[config.mk]
export PLATFORM = ihp-sg13g2
export DESIGN_NAME = bitbrick_serial_mac_ctrl
export DESIGN_NICKNAME = d
export VERILOG_FILES = /design/src/rtl/bitbrick_pkg.sv /design/src/rtl/bitbrick.sv /design/src/rtl/bitbrick_serial_mac_ctrl.sv
export SDC_FILE = /design/constraint.sdc
export NUM_CORES = 1
export LEC_CHECK = 0
export ABC_AREA = 1
export BUFFER_PORTS_ARGS = -buffer_cell sg13g2_buf_4
export CAP_MARGIN = 20
export CORE_UTILIZATION = 56
export CTS_BUF_LIST = sg13g2_buf_2 sg13g2_buf_4 sg13g2_buf_8
export DETAILED_ROUTE_END_ITERATION = 16
export GPL_ROUTABILITY_DRIVEN = 0
export PLACE_DENSITY = 0.74
export SYNTH_ARGS = -nofsm -noshare
export SYNTH_HDL_FRONTEND = slang
export SYNTH_HIERARCHICAL = 1
export SYNTH_SLANG_ARGS = --single-unit
[constraint.sdc]
create_clock -name clk -period 3.95 [get_ports clk]
set_clock_uncertainty 0.1 [all_clocks]
set_input_delay 0.1975 -clock clk [delete_from_list [all_inputs] [get_ports clk]]
set_output_delay 0.1975 -clock clk [all_outputs]
set_load 0.005 [all_outputs]
[src/rtl/bitbrick_pkg.sv]
// Shared definitions for the bitbrick datapath and its serial MAC sequencer.
//  - brick sign-mode encodings (sel)
//  - operand precision encodings (prec)
//  - sequencer FSM state type
//  - helpers mapping prec to chunk count and operand masking
package bitbrick_pkg;

    localparam logic [1:0] BB_SEL_SIGNED   = 2'b00;  // a signed,   b signed
    localparam logic [1:0] BB_SEL_UNSIGNED = 2'b01;  // a unsigned, b unsigned
    localparam logic [1:0] BB_SEL_SU       = 2'b10;  // a signed,   b unsigned

    localparam logic [1:0] PREC_2 = 2'b00;
    localparam logic [1:0] PREC_4 = 2'b01;
    localparam logic [1:0] PREC_8 = 2'b10;

    typedef enum logic [1:0] {
        IDLE = 2'b00,
        RUN  = 2'b01,
        DONE = 2'b10
    } state_t;

    // Index of the last 2-bit chunk (N-1). Reserved prec=11 runs as 8-bit.
    function automatic logic [1:0] last_chunk(input logic [1:0] prec);
        case (prec)
            PREC_2:  return 2'd0;
            PREC_4:  return 2'd1;
            default: return 2'd3;
        endcase
    endfunction

    // Clear operand bits above the selected precision.
    function automatic logic [7:0] mask_operand(input logic [7:0] v, input logic [1:0] prec);
        case (prec)
            PREC_2:  return v & 8'h03;
            PREC_4:  return v & 8'h0F;
            default: return v;
        endcase
    endfunction

endpackage

[src/rtl/bitbrick.sv]
// 2x2 bitbrick: multiplies two 2-bit values under one of three sign modes.
//  a, b  in  2  operands
//  sel   in  2  BB_SEL_SIGNED / BB_SEL_UNSIGNED / BB_SEL_SU (a signed, b unsigned)
//  p     out 4  product, two's complement unless sel is unsigned
// Every product of the legal modes fits in 4 bits, so computing at 4-bit
// signed width and keeping the low nibble is exact.
module bitbrick
    import bitbrick_pkg::*;
(
    input  logic [1:0] a,
    input  logic [1:0] b,
    input  logic [1:0] sel,
    output logic [3:0] p
);

    logic a_sgn, b_sgn;
    logic signed [3:0] a_x, b_x;

    assign a_sgn = (sel == BB_SEL_SIGNED) || (sel == BB_SEL_SU);
    assign b_sgn = (sel == BB_SEL_SIGNED);

    assign a_x = {{2{a_sgn & a[1]}}, a};
    assign b_x = {{2{b_sgn & b[1]}}, b};
    assign p   = a_x * b_x;

endmodule

[src/rtl/bitbrick_serial_mac_ctrl.sv]
// Serial MAC sequencer: reuses one 2x2 bitbrick to compute a 2/4/8-bit
// multiply, one chunk pair per cycle (N*N cycles, N = prec/2), and
// shift-accumulates the partial products.
//  clk, rst             clock / async active-high reset
//  in_valid, in_ready   operand handshake (in_ready high only in IDLE)
//  a_in, b_in, prec     operands (LSB-aligned) and precision
//  a_signed, b_signed   operand signedness
//  out_valid, out_ready product handshake
//  p_out                product, exact in ACC_W bits
//  busy                 high while a transaction is in RUN or DONE
module bitbrick_serial_mac_ctrl
    import bitbrick_pkg::*;
#(
    parameter int MAX_BITS = 8,
    parameter int ACC_W    = 2 * MAX_BITS
) (
    input  logic                clk,
    input  logic                rst,
    input  logic                in_valid,
    output logic                in_ready,
    input  logic [MAX_BITS-1:0] a_in,
    input  logic [MAX_BITS-1:0] b_in,
    input  logic [1:0]          prec,
    input  logic                a_signed,
    input  logic                b_signed,
    output logic                out_valid,
    input  logic                out_ready,
    output logic [ACC_W-1:0]    p_out,
    output logic                busy
);

    state_t              state;
    logic [MAX_BITS-1:0] a_q, b_q;
    logic                a_sgn_q, b_sgn_q;
    logic [1:0]          last_q;
    logic [1:0]          i_q, j_q;
    logic [ACC_W-1:0]    acc;

    logic [1:0]       a_chunk, b_chunk;
    logic             sa, sb;
    logic [1:0]       sel;
    logic [1:0]       br_a, br_b;
    logic [3:0]       br_p;
    logic [ACC_W-1:0] pp_ext, pp_sh;
    logic [3:0]       shamt;

    assign a_chunk = a_q[{i_q, 1'b0} +: 2];
    assign b_chunk = b_q[{j_q, 1'b0} +: 2];

    // Only the top chunk of a signed operand carries the sign weight.
    assign sa = a_sgn_q && (i_q == last_q);
    assign sb = b_sgn_q && (j_q == last_q);

    // The brick only has a signed*unsigned mode, so the unsigned*signed
    // case swaps operands to put the signed chunk on the a port.
    always_comb begin
        sel  = BB_SEL_UNSIGNED;
        br_a = a_chunk;
        br_b = b_chunk;
        case ({sa, sb})
            2'b11: sel = BB_SEL_SIGNED;
            2'b10: sel = BB_SEL_SU;
            2'b01: begin
                sel  = BB_SEL_SU;
                br_a = b_chunk;
                br_b = a_chunk;
            end
            default: sel = BB_SEL_UNSIGNED;
        endcase
    end

    bitbrick u_brick (
        .a   (br_a),
        .b   (br_b),
        .sel (sel),
        .p   (br_p)
    );

    assign pp_ext = (sel == BB_SEL_UNSIGNED) ? {{(ACC_W-4){1'b0}}, br_p}
                                             : {{(ACC_W-4){br_p[3]}}, br_p};
    assign shamt  = {({1'b0, i_q} + {1'b0, j_q}), 1'b0};
    assign pp_sh  = pp_ext << shamt;

    always_ff @(posedge clk or posedge rst) begin
        if (rst) begin
            state     <= IDLE;
            in_ready  <= 1'b1;
            out_valid <= 1'b0;
            busy      <= 1'b0;
            p_out     <= '0;
            acc       <= '0;
            i_q       <= '0;
            j_q       <= '0;
            a_q       <= '0;
            b_q       <= '0;
            a_sgn_q   <= 1'b0;
            b_sgn_q   <= 1'b0;
            last_q    <= '0;
        end else begin
            case (state)
                IDLE: begin
                    if (in_valid) begin
                        a_q      <= mask_operand(a_in, prec);
                        b_q      <= mask_operand(b_in, prec);
                        a_sgn_q  <= a_signed;
                        b_sgn_q  <= b_signed;
                        last_q   <= last_chunk(prec);
                        acc      <= '0;
                        i_q      <= '0;
                        j_q      <= '0;
                        in_ready <= 1'b0;
                        busy     <= 1'b1;
                        state    <= RUN;
                    end
                end
                RUN: begin
                    acc <= acc + pp_sh;
                    // j is the inner loop over B chunks, i the outer over A.
                    if (j_q == last_q) begin
                        j_q <= '0;
                        if (i_q == last_q) begin
                            i_q   <= '0;
                            state <= DONE;
                        end else begin
                            i_q <= i_q + 2'd1;
                        end
                    end else begin
                        j_q <= j_q + 2'd1;
                    end
                end
                DONE: begin
                    // First DONE cycle publishes the finished accumulator;
                    // out_ready is only honoured once out_valid is up.
                    if (!out_valid) begin
                        out_valid <= 1'b1;
                        p_out     <= acc;
                    end else if (out_ready) begin
                        out_valid <= 1'b0;
                        in_ready  <= 1'b1;
                        busy      <= 1'b0;
                        state     <= IDLE;
                    end
                end
                default: begin
                    state    <= IDLE;
                    in_ready <= 1'b1;
                    busy     <= 1'b0;
                end
            endcase
        end
    end

endmodule

==> metrics.md, run 1 <==
| Metric | Value |
|---|---|
| Vias in the first global route | 3400 |
| IO Port Bufs | 42 |
| Reg2reg start | j_q[0] |
| CP dominant cell by count | nand2_2 |
| # clock sinks | 61 |
| Critical Path AT | 3.69 ns |
| Final Non-Filler Cells | roughly 600 |
| Capturing point of the worst reg2reg path | acc[14] |
| Most frequent cells in the layout | nand2_1 (99), inv_1 (76), o21ai_1 (63) |
| Max-slew violation count | 0 |
| CP endpoint kind | flop |
| Dpl hpwl | 9.161 mm |
| Failing checks | max-fanout violations |
| R2R setup slack | 0.38 ns |
| Worst Tran Pin Value | 0.3260 ns |
| Fmax | 279.8 MHz |
| Max-cap violations | 0 |
| Diode count | 0 |
| Hold path endpoint | in_ready |
| Worst hold path depth | 3 |
| Die area | 20780 µm² |
| # rows | 28 |
| Final period util | between 90% and 100% |
| Antenna violations before repair | 0 |
| CTS buffer count | 17 |
| Hold WC Path Type | primary input to flop |
| Ys flop type | dfrbpq_1 |
| Die span in x | 144.2 µm |
| Syn_nets | just over 500 |
| CP top delay family | simple AND/OR/NAND/NOR gates |
| DR vias | 3462 |
| Netlist cell types | 26 |
| Starting Density | 58.11% |
| WP buf/inv | 1 |
| Routed Antenna Nets | 0 |
| Die Ht | between 100 and 150 µm |
| WP data required | between 4 and 5 ns |
| Clock Path Buffers | 2 |
| Avg Cell Area, Syn | around 14 µm² |
| Worst-Skew Late Latency | 0.33 ns |
| Ports | 43 |
| Clk slew on worst S/H paths | around 0.03 ns |
| Dominant cell type by area after synthesis | dfrbpq_1 |
| WL/cell | 20.04 µm |
| Critical path's slowest cell | dfrbpq_2 |
| Hold Slack | 0.02662 ns |
| Slowest Stage Delay on Critical Path | 0.23 ns |
| Final nets | 622 |
| # setup viols final | 0 |
| Tap Cells | 0 |
| DP Area | 7314 µm² |
| Root buf cell | buf_4 |
| Post-synth top area share | about 45% |
| Status | complete, but fails checks |
| Final Hold Vio Count | 0 |
| Synth area leaders | dfrbpq_1 (45%), nand2_1 (11%), o21ai_1 (8.6%) |
| Cells after synthesis | 494 |
| Fillers | about 570 |
| Routed WL | 12.01 mm |
| CP startpoint kind | flop |
| Commonest non-fill, non-tap cell in the layout | nand2_1 |
| GRT Total Usage | 8.215% |
| CP max FO | 8 |
| Mapped cell area | 6672 µm² |
| 1st-pass router iterations | 4 |
| First-pass GRT wire length | 19.97 mm |
| H-tree levels | 4 |
| Dpl cells | 546 |
| Largest net degree at the start of global routing | 17 |
| #FFs+latches synth | 61 |
| CTS tree | built |
| Share of cells above drive strength 1 | 15.36% |
| Slew margin rel. | about 87% |
| Initial detailed-routing violation count | 197 |
| Sequential element share of the synthesized area | about 45% |
| Worst Min Path Start | in_valid |
| Kind of critical path | flop to flop |
| Path depth of the worst reg2reg path | 36 |
| Vias per inst | 5.780 |
| Area grow syn2layout | 22.27% |
| Gr ovfl total | 0 |
| DRC errors left | 0 |
| Core area | around 11000 µm² |
| Max-fanout violation count | 1 |
| Fin crit period | 3.574 ns |
| Yosys synthesis warning count | 4 |
| Design Area, Final | 8158 µm² |
registers in the layout, indices dropped and copies added, names as in the netlist, 2 cells and up:
signal / count
j_q: 2
acc: 16
a_q: 8
last_q: 2
i_q: 2
state: 2
b_q: 8
p_out: 16
cell families (layout without fill, tap and decap cells):
| family | Yosys count | after routing | share of synthesized area [%] |
|---|---|---|---|
| DFF | 61 | 61 | 44.79 |
| and+or+nand+nor | 213 | 213 | 26.68 |
| AOI/OAI and AO/OA | 108 | 108 | 15.04 |
| muxes | 8 | 8 | 2.176 |
| buffers and inverters | 91 | 196 | 8.485 |
| xor gates and xnor gates | 13 | 13 | 2.828 |
metrics by stage:
stage                     TNS [ns]  utilization [%]  setup slack [ns]
final                            0            71.05            0.3758
after global routing      -0.02764            71.05          -0.02764
after CTS                        0            69.96            0.1631
after detailed placement         0            63.70            0.1775
after global placement           0            63.70            0.3421
after floorplan                  0                -            0.7553
worst register-to-register path, delay by kind of cell (launching register included):
family                 cells  stage delay, ns
buffers and inverters      1            0.04
AO/OA/AOI/OAI              2            0.21
XOR/XNOR                   2            0.29
AND/OR/NAND/NOR           31            2.59
flip-flops                 1            0.23
cell usage after synthesis (all sizes together), types with 4 or more instances:
cell / n
a22oi: 5
mux2: 8
nor2b: 8
nand2b: 7
nand2: 120
nor2: 27
buf: 15
xnor2: 11
a21oi: 36
o21ai: 63
inv: 76
dfrbpq: 61
nand3: 39
a21o: 4
nand3b: 5
worst max path at each step:
stage                       from  endpoint  slack [ns]  cells past startpoint
final                     j_q[0]   acc[14]        0.38                     36
after global routing      j_q[0]   acc[14]       -0.03                     36
after global placement    j_q[0]   acc[14]        0.34                     36
after CTS                 j_q[1]   acc[14]        0.16                     36
after floorplan           j_q[1]   acc[14]        0.76                     38
after detailed placement  j_q[1]   acc[14]        0.18                     36
per-layer routing:
metal / GRT usage, % / up-vias / wire length, µm
Metal5: 0 / - / 0
Metal4: 0 / 0 / 596
Metal3: 11.96 / 90 / 4890
Metal2: 22.17 / 1518 / 6518
Metal1: - / 1854 / -
area by class of cell:
type                            instances  area (µm²)  share of cell area (%)
Clock inverter                          3       16.33                  0.2002
Clock buffer                           17       391.9                   4.804
Timing Repair Buffer                  100        1203                   14.75
Multi-Input combinational cell        342        3132                   38.39
Sequential cell                        61        2996                   36.72
Inverter                               76       419.1                   5.138
repair_timing:
item,CTS,global route
hold endpoints to repair,19,0
setup buffers,0,14
hold buffers,19,0
resized for setup,0,8
setup endpoints to repair,0,6
Power of run 1 is not shown: default switching activity piles up to over one toggle a cycle in this logic, so the estimate is an artifact.
==> run 2, diff against run 1 <==
--- a/config.mk
+++ b/config.mk
@@ -12,6 +12,7 @@
 export CTS_BUF_LIST = sg13g2_buf_2 sg13g2_buf_4 sg13g2_buf_8
 export DETAILED_ROUTE_END_ITERATION = 16
 export GPL_ROUTABILITY_DRIVEN = 0
+export HOLD_SLACK_MARGIN = 0.06
 export PLACE_DENSITY = 0.74
 export SYNTH_ARGS = -nofsm -noshare
 export SYNTH_HDL_FRONTEND = slang
==> constraint.sdc (replaced) <==
create_clock -name clk -period 3.6 [get_ports clk]
set_clock_uncertainty 0.1 [all_clocks]
set_input_delay 0.18 -clock clk [delete_from_list [all_inputs] [get_ports clk]]
set_output_delay 0.18 -clock clk [all_outputs]
set_load 0.005 [all_outputs]
==> metrics.md, run 2 (synthesized netlist as in run 1, its figures left out) <==
| Metric | Value |
|---|---|
| CP dominant cell by count | nand2_2 |
| Routed Antenna Nets | 0 |
| CTS buffer count | 17 |
| Finished Core Util | 72.88% |
| Max-fanout violation count | 1 |
| Top layer in use | Metal4 |
| 1st-pass router iterations | 4 |
| Clk slew on worst S/H paths | 0.03 ns |
| Ports | 43 |
| Vias in the first global route | 3370 |
| Critical path's slowest cell | dfrbpq_2 |
| WP data required | ~3.7 ns |
| IO Port Bufs | 42 |
| Most frequent cells in the layout | nand2_1 (95), inv_1 (75), o21ai_1 (63) |
| Area grow syn2layout | 25.43% |
| DP Area | ~7400 µm² |
| Max-cap violations | 0 |
| GRT Total Usage | 8.134% |
| CP endpoint kind | flop |
| # setup viols final | 0 |
| Fmax | 294.8 MHz |
| Slew margin rel. | about nine tenths |
| Top Registers | acc x16, p_out x16 |
| Design Area, Final | 8368 µm² |
| Die area | 20780 µm² |
| Worst-Skew Late Latency | 0.33 ns |
| Dpl hpwl | 9.292 mm |
| Starting Density | 58.11% |
| Worst Tran Pin Value | between 0.2 and 0.3 ns |
| CP startpoint kind | flop |
| Tap Cells | 0 |
| Failing checks | max-fanout violations |
| Clock Path Buffers | 2 |
| Largest net degree at the start of global routing | 17 |
| # rows | 28 |
| Die Ht | 144.2 µm |
| DR vias | around 3600 |
| Final period util | a little over nine tenths |
| Critical Path AT | 3.51 ns |
| CP max FO | 6 |
| Diode count | 0 |
| Kind of critical path | flop to flop |
| Antenna violations before repair | 0 |
| First-pass GRT wire length | 19.76 mm |
| Slowest Stage Delay on Critical Path | 0.20 ns |
| Routed WL | 12.37 mm |
| WL Metal2 | between 6 and 7 mm |
| Initial detailed-routing violation count | just under 300 |
| Hold WC Path Type | primary input to flop |
| Final nets | roughly 640 |
| CTS tree | built |
| Core area | roughly 11000 µm² |
| Share of cells above drive strength 1 | 16.67% |
| WL/cell | around 20 µm |
| Fin crit period | 3.392 ns |
| Root buf cell | buf_4 |
| RSZ-0062 raised after global routing | true |
| DRC errors left | 0 |
| Commonest non-fill, non-tap cell in the layout | nand2_1 |
| H-tree levels | 4 |
| Metal3 wire len | approximately 4.9 mm |
| # clock sinks | 61 |
| Final Hold Vio Count | 0 |
| Vias per inst | roughly 5.8 |
| Max-slew violation count | 0 |
| Status | complete, but fails checks |
| Die span in x | approximately 140 µm |
| Metal4 routed WL | 717 µm |
| Gr ovfl total | 0 |
-- run 2: changes by cell type in the layout (fill, tap and decap cells not counted), sizes merged --
cell / delta
buf: +16
dlygate4sd3: +3
-- run 2: metrics by stage --
step,setup WS (ns),TNS (ns),hold slack (ns),std cells
2_1_floorplan,0.4053,0,0.1680,494
3_3_place_gp,0.1944,0,0.1805,551
3_5_place_dp,0.01611,0,0.1822,551
4_1_cts,0.002628,0,0.08205,593
5_1_grt,-0.1001,-0.1890,0.09568,618
6_report,0.2081,0,0.1005,618
-- run 2: timing repair --
item | 4_1_cts | 5_1_grt
gates resized for setup | 0 | 18
endpoints found under the hold margin | 26 | 0
hold buffers | 22 | 0
setup buffers | 0 | 25
setup endpoints to repair | 0 | 6
-- run 2: path summary, 6_finish.rpt --
check,startpoint,depth (start not counted),to,slack [ns]
setup / recovery,last_q[1],39,acc[14],0.21
hold / removal,prec[0],3,last_q[0],0.10
setup reg to reg,last_q[1],39,acc[14],0.21
hold reg to reg,p_out[12],2,p_out[12],0.19
max in group asynchronous,rst,6,p_out[3],2.16
min in group asynchronous,rst,3,p_out[15],0.42
-- run 2: cell type report --
type                            instances  area [µm²]
Inverter                               76       420.9
Clock inverter                          3       16.33
Fill cell                             548        3114
Sequential cell                        61        2996
Multi-Input combinational cell        342        3152
Timing Repair Buffer                  119        1392
Clock buffer                           17       391.9
-- run 2: layer usage --
metal	vias up	track usage (%)
Metal5	-	0
Metal4	0	0.3944
Metal3	109	11.46
Metal1	1889	-
Metal2	1586	22.06
-- run 2: critical path, delay by kind of cell, from the launching register on --
kind / cells / cell delay, ns
compound gates: 2 / 0.17
xor+xnor: 2 / 0.24
buf+inv: 4 / 0.33
flops: 1 / 0.20
simple gates: 31 / 2.24
Power of run 2 is left out for the same reason.
==> run 3, diff against run 2 <==
--- a/config.mk
+++ b/config.mk
@@ -5,7 +5,7 @@
 export SDC_FILE = /design/constraint.sdc
 export NUM_CORES = 1
 export LEC_CHECK = 0
-export ABC_AREA = 1
+export ABC_AREA = 0
 export BUFFER_PORTS_ARGS = -buffer_cell sg13g2_buf_4
 export CAP_MARGIN = 20
 export CORE_UTILIZATION = 56
@@ -13,7 +13,7 @@
 export DETAILED_ROUTE_END_ITERATION = 16
 export GPL_ROUTABILITY_DRIVEN = 0
 export HOLD_SLACK_MARGIN = 0.06
-export PLACE_DENSITY = 0.74
+export PLACE_DENSITY = 0.73
 export SYNTH_ARGS = -nofsm -noshare
 export SYNTH_HDL_FRONTEND = slang
 export SYNTH_HIERARCHICAL = 1
==> metrics.md, run 3 <==
| Metric | Value |
|---|---|
| Final period util | 93.86% |
| Failing checks | max-fanout violations |
| Clk slew on worst S/H paths | 0.03 ns |
| Routed Antenna Nets | 0 |
| GRT Total Usage | 8.750% |
| Synth area leaders | dfrbpq_1 (40%), o21ai_1 (8.1%), mux2_1 (8.0%) |
| WL/cell | 22.40 µm |
| Ports | 43 |
| Slowest Stage Delay on Critical Path | 0.24 ns |
| Die area | 22770 µm² |
| CTS tree | built |
| Fin crit period | between 3 and 4 ns |
| DRC errors left | 0 |
| H-tree levels | 4 |
| Lkg Pwr | 310.7 nW |
| VDD IR max | 0.005450 V |
| Top Registers | acc x16, p_out x16 |
| Dominant cell type by area after synthesis | dfrbpq_1 |
| CP max FO | 6 |
| Fmax | 296.0 MHz |
| Slew margin rel. | between 80% and 90% |
| Worst-Skew Late Latency | ~0.33 ns |
| Starting Density | around 58% |
| Commonest non-fill, non-tap cell in the layout | o21ai_1 |
| Max-slew violation count | 0 |
| Capturing point of the worst reg2reg path | acc[14] |
| Kind of critical path | flop to flop |
| # setup viols final | 0 |
| CP Cell Sequence | xor2_1, or3_1, nor2_2, mux2_2, nand3_1, o21ai_1, a22oi_1, o21ai_1, mux2_1, mux2_1, a21o_1, a22oi_1, a221oi_1, or3_1, a221oi_1, nor4_2, a221oi_1, and3_2, mux2_1, or3_1, a22oi_1 |
| Total chip power | 3.744 mW |
| Netlist cell types | 33 |
| DR vias | 3951 |
| First-pass GRT wire length | 22.95 mm |
| DP Area | approximately 8200 µm² |
| Fillers | between 600 and 700 |
| Routed WL | 14.02 mm |
| Cells after synthesis | 511 |
| Vias in the first global route | 3879 |
| #FFs+latches synth | 61 |
| CTS buffer count | 17 |
| Reg2reg start | last_q[1] |
| Share of cells above drive strength 1 | 12.78% |
| Most frequent cells in the layout | o21ai_1 (67), dfrbpq_1 (60), buf_1 (60) |
| Gr ovfl total | 0 |
| IO Port Bufs | 42 |
| Metal4 routed WL | 541 µm |
| Max-fanout violation count | 1 |
| Vias per inst | 6.312 |
| Max-cap violations | 0 |
| Root buf cell | buf_4 |
| Yosys synthesis warning count | 4 |
| Antenna violations before repair | 0 |
| Avg Cell Area, Syn | 14.72 µm² |
| Tap Cells | 0 |
| CP top delay family | compound AO/OA/AOI/OAI gates |
| Clock Path Buffers | 2 |
| R2R setup slack | 0.22 ns |
| Post-synth top area share | 39.73% |
| Path depth of the worst reg2reg path | 21 |
| Mapped cell area | 7523 µm² |
| Design Area, Final | 9128 µm² |
| Dpl hpwl | 10.51 mm |
| Pwr dens | 410.1 nW/µm² |
| Critical path's slowest cell | dfrbpq_1 |
| WP data required | 3.70 ns |
| Area grow syn2layout | 21.35% |
| 1st-pass router iterations | 4 |
| Largest net degree at the start of global routing | 17 |
| Final nets | approximately 650 |
| Initial detailed-routing violation count | 278 |
| Ys flop type | dfrbpq_1 |
| Metal3 wire len | 5.902 mm |
| CP startpoint kind | flop |
| Hold WC Path Type | primary input to asynchronous set/reset pin |
| Critical Path AT | 3.48 ns |
| Worst Tran Pin Value | around 0.43 ns |
| Final Hold Vio Count | 0 |
| CP endpoint kind | flop |
| Count leader, synth | o21ai_1 |
| Die Ht | 150.9 µm |
| Most common library cells after synthesis | o21ai_1 (67), dfrbpq_1 (61), nand2_1 (44) |
| WL Metal2 | 7.580 mm |
| Die span in x | between 150 and 200 µm |
| # rows | 30 |
| Syn_nets | 535 |
| Core area | 13060 µm² |
| # clock sinks | 61 |
| Sequential element share of the synthesized area | 39.73% |
| WP buf/inv | 0 |
| Diode count | 0 |
| Status | complete, but fails checks |
==> run 3: through the flow <==
step           instances  hold slack, ns  setup WS, ns  utilization, %  TNS [ns]
2_1_floorplan        511          0.1756        0.2176               -         0
3_3_place_gp         567          0.1866        0.1728           62.64         0
3_5_place_dp         567          0.1898       0.07936           62.64         0
4_1_cts              610          0.1033       0.05401           68.64         0
5_1_grt              626          0.1048      -0.04319           69.88  -0.04319
6_report             626          0.1074        0.2211           69.88         0
==> run 3: how the worst max path moves through the flow <==
stage | from | end | cells after the start
after floorplan | i_q[1] | acc[14] | 23
after global placement | i_q[0] | acc[14] | 21
after detailed placement | last_q[1] | acc[14] | 22
after CTS | last_q[1] | acc[14] | 22
after global routing | last_q[1] | acc[14] | 21
final | last_q[1] | acc[14] | 21
==> run 3: metal layers <==
metal   global-route usage [%]  up-vias  part of all wire [%]
Metal5                       0        -                     0
Metal4                  0.2030        0                   3.9
Metal3                   13.23      103                    42
Metal2                   22.66     1804                    54
Metal1                       -     2044                     -
==> run 3: area by class of cell <==
type / instances / area (µm²) / share of cell area (%)
clock buffers: 17 / 391.9 / 4.293
flip-flops and latches: 61 / 2990 / 32.76
multi-input cells: 378 / 4066 / 44.54
clock inverters: 3 / 16.33 / 0.1789
inverters: 38 / 206.8 / 2.266
repair buffers: 129 / 1457 / 15.96
==> run 3: repair_timing <==
item / CTS / global route
setup endpoints to repair: 0 / 4
setup buffers: 0 / 16
gates resized for setup: 0 / 11
hold endpoints to repair: 23 / 0
hold buffers: 23 / 0
==> run 3: cell families after synthesis <==
family | share of synthesized area (%)
and+or+nand+nor | 22.53
AOI/OAI and AO/OA | 16.42
buffers and inverters | 6.706
DFF | 39.73
muxes | 9.986
xor gates and xnor gates | 4.631
==> run 3: report_power, final <==
group	switching, mW	internal [mW]
Sequential	0.132	1.29
Clock	0.198	0.337
Combinational	0.976	0.807
(Power assumes the default switching activity.)
